File: src/rtl/tlb_refill_ctrl.sv
// rtl/tlb_refill_ctrl.sv - hardware TLB refill walker for a single-level page table
// Reads the PTE for a user-mode miss and either writes the TLB or raises a page fault.
module tlb_refill_ctrl #(
   parameter int VPN_WIDTH = 20,
   parameter int PPN_WIDTH = 20,
   parameter int TIMEOUT   = 64
) (
   input  logic                 clock,
   input  logic                 reset,
   input  logic                 tlb_miss_i,
   input  logic                 privilege_i,
   input  logic [VPN_WIDTH-1:0] miss_vpn_i,
   input  logic [31:0]          ptbr_i,
   output logic                 mem_req_o,
   output logic [31:0]          mem_addr_o,
   input  logic                 mem_ack_i,
   input  logic [31:0]          mem_data_i,
   output logic [VPN_WIDTH-1:0] w_virtual_page_o,
   output logic [PPN_WIDTH-1:0] w_phys_page_o,
   output logic                 write_enable_o,
   output logic                 busy_o,
   output logic                 fault_o,
   output logic [VPN_WIDTH-1:0] fault_vpn_o,
   input  logic                 fault_clear_i
);

   localparam int                CNT_W   = $clog2(TIMEOUT);
   localparam logic [CNT_W-1:0]  CNT_MAX = CNT_W'(TIMEOUT - 1);

   typedef enum logic [2:0] {
      S_IDLE,
      S_REQ,
      S_WRITE,
      S_SETTLE,
      S_FAULT
   } state_t;

   state_t               state_q, state_d;
   logic [VPN_WIDTH-1:0] vpn_q, vpn_d;
   logic [CNT_W-1:0]     cnt_q, cnt_d;
   logic [VPN_WIDTH-1:0] w_vpn_q, w_vpn_d;
   logic [PPN_WIDTH-1:0] w_ppn_q, w_ppn_d;
   logic [VPN_WIDTH-1:0] fault_vpn_q, fault_vpn_d;
   logic                 mem_req_q;
   logic                 we_q;
   logic                 busy_q;
   logic                 fault_q;
   logic                 unused_pte_bits;

   // Only the valid bit and the PPN field of the PTE carry meaning.
   assign unused_pte_bits = ^mem_data_i;

   always_comb begin
      state_d     = state_q;
      vpn_d       = vpn_q;
      cnt_d       = cnt_q;
      w_vpn_d     = w_vpn_q;
      w_ppn_d     = w_ppn_q;
      fault_vpn_d = fault_vpn_q;
      case (state_q)
         S_IDLE: begin
            if (tlb_miss_i && !privilege_i) begin
               vpn_d   = miss_vpn_i;
               cnt_d   = '0;
               state_d = S_REQ;
            end
         end
         S_REQ: begin
            // An ack in the final timeout cycle still completes the walk.
            if (mem_ack_i) begin
               if (mem_data_i[31]) begin
                  w_vpn_d = vpn_q;
                  w_ppn_d = mem_data_i[PPN_WIDTH-1:0];
                  state_d = S_WRITE;
               end else begin
                  fault_vpn_d = vpn_q;
                  state_d     = S_FAULT;
               end
            end else if (cnt_q == CNT_MAX) begin
               fault_vpn_d = vpn_q;
               state_d     = S_FAULT;
            end else begin
               cnt_d = cnt_q + 1'b1;
            end
         end
         S_WRITE:  state_d = S_SETTLE;
         S_SETTLE: state_d = S_IDLE;
         S_FAULT: begin
            if (fault_clear_i) begin
               state_d = S_IDLE;
            end
         end
         default:  state_d = S_IDLE;
      endcase
   end

   // Outputs are registered from the next state so they line up with state_q.
   always_ff @(posedge clock or negedge reset) begin
      if (!reset) begin
         state_q     <= S_IDLE;
         vpn_q       <= '0;
         cnt_q       <= '0;
         w_vpn_q     <= '0;
         w_ppn_q     <= '0;
         fault_vpn_q <= '0;
         mem_req_q   <= 1'b0;
         we_q        <= 1'b0;
         busy_q      <= 1'b0;
         fault_q     <= 1'b0;
      end else begin
         state_q     <= state_d;
         vpn_q       <= vpn_d;
         cnt_q       <= cnt_d;
         w_vpn_q     <= w_vpn_d;
         w_ppn_q     <= w_ppn_d;
         fault_vpn_q <= fault_vpn_d;
         mem_req_q   <= (state_d == S_REQ);
         we_q        <= (state_d == S_WRITE);
         busy_q      <= (state_d == S_REQ) || (state_d == S_WRITE) || (state_d == S_SETTLE);
         fault_q     <= (state_d == S_FAULT);
      end
   end

   // The base register is not captured, so the address follows ptbr_i live.
   assign mem_addr_o       = mem_req_q ? (ptbr_i + 32'({vpn_q, 2'b00})) : 32'h0;
   assign mem_req_o        = mem_req_q;
   assign write_enable_o   = we_q;
   assign w_virtual_page_o = w_vpn_q;
   assign w_phys_page_o    = w_ppn_q;
   assign busy_o           = busy_q;
   assign fault_o          = fault_q;
   assign fault_vpn_o      = fault_vpn_q;

endmodule

File: config.mk
export PLATFORM = ihp-sg13g2
export DESIGN_NAME = tlb_refill_ctrl
export DESIGN_NICKNAME = d
export VERILOG_FILES = /design/src/rtl/tlb_refill_ctrl.sv
export SDC_FILE = /design/constraint.sdc
export NUM_CORES = 1
export LEC_CHECK = 0
export BUFFER_PORTS_ARGS = -buffer_cell sg13g2_buf_2
export CAP_MARGIN = 20
export CORE_UTILIZATION = 41
export DETAILED_ROUTE_END_ITERATION = 8
export MAX_ROUTING_LAYER = Metal4
export PLACE_DENSITY = 0.67
export SYNTH_ARGS = -nofsm -noshare
export SYNTH_HDL_FRONTEND = slang
export SYNTH_SLANG_ARGS = --single-unit
File: constraint.sdc
create_clock -name clock -period 3.92 [get_ports clock]
set_input_delay 0.98 -clock clock [delete_from_list [all_inputs] [get_ports clock]]
set_output_delay 0.98 -clock clock [all_outputs]
set_load 0.03 [all_outputs]
==> results of run 1 <==
-- repair_timing --
action,4_1_cts,5_1_grt
setup buffers,3,5
resized for setup,0,1
cloned,0,0
pin swaps,1,5
setup endpoints to repair,1,11
-- metrics by stage --
stage	instances	instance area (um2)	power [mW]	hold slack, ps	setup TNS (ps)
2_1_floorplan	521	9370	3.378	268.8	0
3_3_place_gp	692	10720	3.839	273.9	0
3_5_place_dp	692	10720	3.890	281.9	-8.213
4_1_cts	716	11510	4.809	287.1	0
5_1_grt	721	11560	5.030	310.9	0
6_report	721	11560	4.784	286.2	0
-- cell type report --
cell class              instances  area (um2)
repair buffers                223        1947
flip-flops and latches         92        4507
clock inverters                 4       21.77
multi-input cells             367        4235
fillers                      1241       10660
clock buffers                  17       749.3
inverters                      18       97.98
-- logic make-up after synthesis --
logic type	share of synthesized area (%)
simple gates	16.58
flops	48.10
compound gates	8.440
mux	14.14
buf+inv	6.700
xor+xnor	6.042
-- power groups by stage --
| stage | Sequential [mW] | Clock, mW | Combinational [mW] |
|---|---|---|---|
| after global placement | 2.08 | 0 | 1.76 |
| after CTS | 2.10 | 0.915 | 1.80 |
| after floorplan | 2.27 | 0 | 1.10 |
| after global routing | 2.14 | 0.950 | 1.94 |
| after detailed placement | 2.10 | 0 | 1.79 |
| final | 2.09 | 0.897 | 1.80 |
-- layer usage --
| layer | part of all wire [%] | wire length (um) | track usage [%] |
|---|---|---|---|
| Metal2 | 56 | 11360 | 19.71 |
| Metal3 | 43 | 8831 | 12.50 |
| Metal4 | 1.0 | 212 | 0 |
| Metal5 | 0 | 0 | - |
-- sequential cells by signal (all words and copies together) (netlist names) --
| register | cells |
|---|---|
| busy_o | 1 |
| w_virtual_page_o | 20 |
| cnt_q | 6 |
| fault_o | 1 |
| w_phys_page_o | 20 |
| fault_vpn_o | 20 |
| vpn_q | 20 |
| mem_req_o | 1 |
| write_enable_o | 1 |
| state_q | 2 |
-- worst min path at each step --
stage                            endpoint  cells after the start
after floorplan                  cnt_q[5]                      2
after global placement    fault_vpn_o[15]                      2
after detailed placement  fault_vpn_o[15]                      2
after CTS                 fault_vpn_o[13]                      2
after global routing       fault_vpn_o[7]                      2
final                     fault_vpn_o[13]                      2
-- synth_stat cells, drive strengths merged --
master   n
dfrbpq  92
mux2    73
nor2    51
nand2   48
buf     44
o21ai   41
xnor2   26
a21oi   19
inv     18
nand3   17
xor2    13
nor4    12
nor3    10
and2     9
a22oi    8
nand2b   7
a21o     6
a221oi   5
or2      5
and3     4
or4      4
nand4    3
nor2b    3
or3      3
-- critical path, cell delays in order --
cell and delay [ps]:
buf_2 90, a221oi_1 110, nor4_2 150, a221oi_1 90
buf_2 120, o21ai_1 160, nand3_1 140, a22oi_1 150
a22oi_1 140, buf_2 130, nor4_1 210, xnor2_1 140
nor2_1 50, buf_2 120
==> results.toml, run 1 <==
[sta]
finalSetupViolations = 0
tightestPinTransition_ps = 536.8
hold_viol_final = 0
fin_crit_ps = 3776
finalCritPeriodShare_pct = 96.33
rsz0062_at_grt = "false"
setup_ws_ps = 143.9
fmax_ghz = 0.2648
drv_fanout = 1
maxSlewHeadroom_pct = 78.59
clock_skew_ps = 8.339
final_max_slew_viol_count = 0

[logic_synthesis]
ys_seq_area_share_pct = 48.10
syn-cell-area_um2 = 9370
synth_top_cells_by_area = "dfrbpq_1, mux2_1, xnor2_1"
synth_cell_type_count = 32
ys_ff_latch = 92
synthesis.instances = 521
yosys_warnings = 1
avgSynthCellArea_um2 = 17.98
synth_area_leader_cell = "dfrbpq_1"
synth_top_area_share_pct = 48.10
syn-num-nets = 611

[placed_design]
gp_congestion = 0.7109
dp_hpwl_um = 16520
place_ws_ps = -8.213
port_buffers = 174

[routing]
via_count = 4166
first_pass_iters = 4
first_iter_violations = 216
drc = 0
postRouteAntennaNets = 0
routed_via_density = 5.778
drt-total-wl_um = 20400
wl_per_cell_um = 28.30

[floorplanning]
floorplan.die.height_um = 186.2
start_util_pct = 42.17
design.die.area_um2 = 34660
core-area_um2 = 22220
nWellTaps = 0
ios = 186
row_count = 39
die_w_um = 186.2

[min_path]
hold_path_class = "reg -> reg"
worstHoldStart = "fault_vpn_o[13]"

[clock_tree]
cts_tree = "done"
root_buffer = "buf_8"
ctsHoldBuffers = 0
cts_sinks = 92
htreeDepth = 4
clk_latency_ps = 300
clk_pin_slew_ps = 30
clock_path_buffers = 2
cts_buffers = 17

[power]
switchingPower_mw = 1.542
p_leak_nw = 746.6
power.share.clock_pct = 18.8
power.density_nw_per_um2 = 413.9
pwr-share-comb_pct = 37.5
switching_share_pct = 32.24
ir_drop_mv = 13.21
seq_power_share_pct = 43.7
p_int_mw = 3.241

[grt]
grt_max_degree = 17
grt_usage_pct = 10.89
grt_pass1_vias = 4480
overflow = 0
grt_antenna_before_repair = 0
grt_pass1_wl_um = 31110

[run]
cap_violations = 0

[setup_path]
crit_path_start = "ptbr_i[3]"
cp.arrival_ps = 2800
path_class = "in -> out"
endpoint = "mem_addr_o[28]"
startpoint_type = "input pin"
rr_endpoint = "w_virtual_page_o[3]"
cp_max_fo = 7
reg2reg_slack_ps = 2190
cp-end-kind = "output pin"
reg2reg_from = "fault_o"
crit_required_ps = 2940
ff2ff_path_depth = 6

[run_status]
violations = "max-fanout violations"
status = "finished, violations left"

[finish]
most-common-layout-cells = "buf_2, dfrbpq_1, mux2_1"
syn_to_final_growth_pct = 23.35
drive_gt1_share_pct = 28.43
final_common_cell = "buf_2"
utilization_pct = 52.02
nets = 809
antenna-diode-count = 0
(Power assumes the default switching activity.)
==> run 2, diff against run 1 <==
PLACE_DENSITY = 0.69   (was 0.67)
clock period = 3.36 ns   (was 3.92 ns; I/O delays follow)
==> run 2 against run 1 <==
  * The run ends with max-fanout violations, negative setup slack unresolved
  * Non-clock buffer count rose by 23
  * Largest cell class unchanged
  * Die area did not move
  * Sequential power rose by 16%
  * Count of clock-buffer cells in the layout did not move
  * Worst hold slack improved by 6.1 ps
  * First-iteration DRC count rose by 9.7%
  * Register-to-register slack got worse by 570 ps
==> results.toml, run 2 (synthesis gave the netlist of run 1 again) <==
[routing]
routed_via_density = 5.849
wl_metal3_um = 8893
wirelength_metal2_um = 11420
drc = 0
postRouteAntennaNets = 0
route.metal4.wl_um = 432
first_pass_iters = 4
first_iter_violations = 237
wl_per_cell_um = 27.89
drt-total-wl_um = 20750
via_count = 4352

[sta]
fmax_ghz = 0.2903
tns_ps = -270.5
whs_ps = 292.4
finalSetupViolations = 10
clock_skew_ps = 2.686
fin_crit_ps = 3445
maxSlewHeadroom_pct = 78.16
tightestPinTransition_ps = 547.6
drv_fanout = 1
final_max_slew_viol_count = 0
hold_viol_final = 0
setup_ws_ps = -84.87
finalCritPeriodShare_pct = 102.5
rsz0062_at_grt = "true"

[grt]
grt_pass1_vias = 4612
overflow = 0
grt_max_degree = 17
grt_usage_pct = 10.91
grt_pass1_wl_um = 31230
grt_antenna_before_repair = 0

[setup_path]
crit_chain = "buf_16 -> a221oi_1 -> nor4_2 -> a221oi_1 -> buf_8 -> buf_1 -> buf_16 -> o21ai_1 -> a22oi_1 -> nor3_2 -> buf_1 -> nand2_1 -> nand3_1 -> o21ai_1 -> mux2_1 -> buf_2"
crit_path_start = "ptbr_i[3]"
worst_path_max_delay_cell = "a221oi_1"
reg2reg_from = "fault_o"
cp-end-kind = "output pin"
max_stage_delay_ps = 210
startpoint_type = "input pin"
cp_max_fo = 4
path_class = "in -> out"
cp.arrival_ps = 2600
worst-path-buf-inv = 6
crit_required_ps = 2520
cp_top_family = "compound AO/OA/AOI/OAI gates"

[placed_design]
placed_cells = 709
place_ws_ps = -170.1
port_buffers = 174
gp_congestion = 0.7181
dp_hpwl_um = 16720
placed_cell_area_um2 = 10880

[power]
switchingPower_mw = 1.837
switching_share_pct = 32.08
seq_power_share_pct = 42.5
power.density_nw_per_um2 = 476.8
ir_drop_mv = 3.905
pwr-share-comb_pct = 39.2
p_int_mw = 3.888
power.share.clock_pct = 18.3
finalPower_mw = 5.725
p_leak_nw = 727.8

[floorplanning]
core-area_um2 = 22220
design.die.area_um2 = 34660
start_util_pct = 42.17
ios = 186
floorplan.die.height_um = 186.2
row_count = 39
die_w_um = 186.2
nWellTaps = 0

[run_status]
violations = "max-fanout violations, negative setup slack"
status = "finished, violations left"

[clock_tree]
clk_latency_ps = 290
cts_tree = "done"
clk_pin_slew_ps = 30
htreeDepth = 4
clock_path_buffers = 2
cts_buffers = 17
ctsHoldBuffers = 0
cts_sinks = 92
root_buffer = "buf_8"

[finish]
final_area_um2 = 12010
drive_gt1_share_pct = 30.38
utilization_pct = 54.04
antenna-diode-count = 0
instances_no_fill = 744
syn_to_final_growth_pct = 28.16
final_common_cell = "buf_2"
nets = 832
most-common-layout-cells = "buf_2, dfrbpq_1, mux2_1"

[run]
cap_violations = 0

[min_path]
worstHoldStart = "fault_vpn_o[13]"
hold_path_class = "reg -> reg"
-- run 2: cell types whose count changed in the layout (fill, tap and decap cells not counted), sizes merged --
cell	delta
buf	+23
-- run 2: area by class of cell --
type                    instances  area, um2
inverters                      18      97.98
fillers                      1208      10210
flip-flops and latches         92       4507
clock inverters                 4      21.77
multi-input cells             367       4315
clock buffers                  17      749.3
repair buffers                246       2317
-- run 2: worst min-delay path: stages, from the launching register on --
cell and delay [ps]:
dfrbpq_1 180, nand2_1 40, o21ai_1 40
-- run 2: final timing paths --
kind | endpoint | depth (start not counted) | slack (ps)
hold / removal | fault_vpn_o[13] | 2 | 290
min in group asynchronous | w_phys_page_o[1] | 1 | 760
hold reg to reg | fault_vpn_o[13] | 2 | 290
setup reg to reg | w_virtual_page_o[0] | 6 | 1620
max in group asynchronous | w_virtual_page_o[6] | 4 | 1870
setup / recovery | mem_addr_o[12] | 16 | -80
-- run 2: power by group through the flow --
stage / logic (mW) / clock network (mW) / registers [mW]
final: 2.25 / 1.05 / 2.43
after global routing: 2.42 / 1.10 / 2.49
after CTS: 2.17 / 1.06 / 2.44
after detailed placement: 2.14 / 0 / 2.45
after global placement: 2.10 / 0 / 2.43
after floorplan: 1.29 / 0 / 2.65
-- run 2: what timing repair did --
item	4_1_cts	5_1_grt
pin swaps	16	28
gates resized for setup	11	18
cloned	0	0
endpoints found under the setup margin	14	17
setup buffers	2	16
-- run 2: routing by layer --
metal | part of all wire, % | GRT usage, % | up-vias
Metal5 | 0 | - | -
Metal4 | 2.1 | 0 | 0
Metal3 | 43 | 12.32 | 79
Metal2 | 55 | 20.02 | 1985
Metal1 | - | - | 2288
==> run 3, diff against run 2 <==
BUFFER_PORTS_ARGS = -buffer_cell sg13g2_buf_1   (was -buffer_cell sg13g2_buf_2)
==> run 3 against run 2 <==
  * The run still ends with max-fanout violations, negative setup slack unresolved
  * Setup slack improved by 18 ps
  * Sequential power about the same
  * Largest cell class unchanged
  * Critical endpoint is now mem_addr_o[29]
  * Die area unchanged
  * Register-to-register slack improved by 60 ps
  * First-iteration DRC count increased by 6.8%
  * Non-clock buffer count increased by 8
  * Sequential cell count unchanged
==> results.toml, run 3 (synthesis gave the netlist of run 1 again) <==
[floorplanning]
core-area_um2 = 22220
floorplan.die.height_um = 186.2
start_util_pct = 42.17
row_count = 39
design.die.area_um2 = 34660
ios = 186
nWellTaps = 0
die_w_um = 186.2

[clock_tree]
clk_latency_ps = 300
cts_sinks = 92
clk_pin_slew_ps = 30
clock_path_buffers = 2
cts_tree = "done"
cts_buffers = 17
htreeDepth = 4
root_buffer = "buf_8"

[routing]
drt-total-wl_um = 21010
wl_per_cell_um = 27.93
drc = 0
first_pass_iters = 5
first_iter_violations = 253
via_count = 4449
routed_via_density = 5.916
postRouteAntennaNets = 0

[sta]
fin_crit_ps = 3427
rsz0062_at_grt = "true"
drv_fanout = 1
finalSetupViolations = 10
setup_ws_ps = -67.12
clock_skew_ps = 3.392
final_max_slew_viol_count = 0
maxSlewHeadroom_pct = 74.30
tightestPinTransition_ps = 644.4
fmax_ghz = 0.2918
finalCritPeriodShare_pct = 102.0
hold_viol_final = 0

[grt]
grt_pass1_vias = 4548
grt_usage_pct = 11.10
grt_max_degree = 17
grt_pass1_wl_um = 31310
overflow = 0
grt_antenna_before_repair = 0

[power]
seq_power_share_pct = 43.4
switchingPower_mw = 1.840
power.density_nw_per_um2 = 476.1
finalPower_mw = 5.624
p_leak_nw = 731.7
p_int_mw = 3.783
switching_share_pct = 32.72
pwr-share-comb_pct = 38.0
ir_drop_mv = 7.837
power.share.clock_pct = 18.6

[min_path]
worstHoldStart = "fault_vpn_o[18]"
hold_path_class = "reg -> reg"
whs_endpoint = "fault_vpn_o[18]"
worstHoldPathCells = 2

[placed_design]
placed_cell_area_um2 = 10640
dp_hpwl_um = 16990
port_buffers = 174
placed_cells = 718
gp_congestion = 0.7154
place_ws_ps = -153.6

[setup_path]
worst_path_max_delay_cell = "a221oi_1"
path_class = "in -> out"
cp_max_fo = 7
rr_endpoint = "vpn_q[16]"
reg2reg_slack_ps = 1680
cp.arrival_ps = 2590
crit_path_start = "ptbr_i[2]"
startpoint_type = "input pin"
crit_required_ps = 2520
cp-end-kind = "output pin"
crit_chain = "buf_8 -> and2_1 -> a21o_1 -> a221oi_1 -> o21ai_1 -> a221oi_1 -> a22oi_1 -> a22oi_1 -> buf_4 -> nor3_2 -> buf_1 -> xnor2_1 -> nor2_1 -> buf_2"
reg2reg_from = "state_q[0]"
max_stage_delay_ps = 270
ff2ff_path_depth = 5

[finish]
regArea_um2 = 4507
instances_no_fill = 752
syn_to_final_growth_pct = 26.06
final_common_cell = "buf_1"
drive_gt1_share_pct = 10.24
multi_input_area_um2 = 4353
nFillCells = 1228
utilization_pct = 53.16
antenna-diode-count = 0
final_area_um2 = 11810
most-common-layout-cells = "buf_1, dfrbpq_1, mux2_1"
nets = 840

[run_status]
status = "finished, violations left"
violations = "max-fanout violations, negative setup slack"

[run]
cap_violations = 0
[run 3: changes by cell type in the layout (fill, tap and decap cells not counted)]
cell     previous run  this run
nor4_2              8        10
buf_16             19        17
a21oi_2             2         3
a21oi_1            17        16
nand2_2             3         2
nor4_1              4         2
buf_1              59       220
buf_8               6        10
nor3_2              4         6
nor3_1              6         4
buf_2             177        22
nand2_1            45        46
[run 3: through the flow]
stage / setup TNS (ps) / hold slack [ps]
finish: -383.7 / 289.9
CTS: -15.95 / 290.1
global placement: -1023 / 272.4
floorplan: 0 / 268.8
detailed placement: -1048 / 283.3
global route: -1876 / 312.4
[run 3: area by class of cell]
class                   instances  share of cell area, %
clock buffers                  17                  6.344
clock inverters                 4                 0.1843
inverters                      18                 0.8295
multi-input cells             367                  36.85
flip-flops and latches         92                  38.16
repair buffers                254                  17.63
[run 3: routing by layer]
| layer | track usage, % | part of all wire [%] | wire (um) | vias up |
|---|---|---|---|---|
| Metal1 | - | - | - | 2320 |
| Metal2 | 20.65 | 55 | 11470 | 1993 |
| Metal3 | 12.27 | 42 | 8858 | 136 |
| Metal4 | 0.06457 | 3.2 | 676 | 0 |
| Metal5 | - | 0 | 0 | - |
[run 3: worst max-delay path by stage]
stage,endpoint,slack [ps],cells after the start
after global placement,mem_addr_o[22],-160,15
after CTS,mem_addr_o[26],-10,14
after global routing,mem_addr_o[20],-160,14
after floorplan,mem_addr_o[20],150,13
after detailed placement,mem_addr_o[31],-150,15
final,mem_addr_o[29],-70,14
[run 3: what timing repair did]
| item | in CTS | in global routing |
|---|---|---|
| resized for setup | 31 | 24 |
| setup endpoints to repair | 14 | 19 |
| setup buffers | 12 | 8 |
| pin swaps | 24 | 28 |
| hold buffers | 0 | 0 |
[run 3: worst max-delay path, delay by kind of cell]
family / cells / cell delay, ps
and+or+nand+nor: 3 / 200
AOI/OAI and AO/OA: 6 / 1020
xor gates and xnor gates: 1 / 100
buffers and inverters: 4 / 420
[run 3: power by group through the flow]
stage	Sequential [mW]	Clock (mW)	Combinational, mW
after floorplan	2.65	0	1.29
after global placement	2.43	0	1.99
after detailed placement	2.45	0	2.04
after CTS	2.44	1.06	2.08
after global routing	2.49	1.11	2.32
final	2.44	1.05	2.14
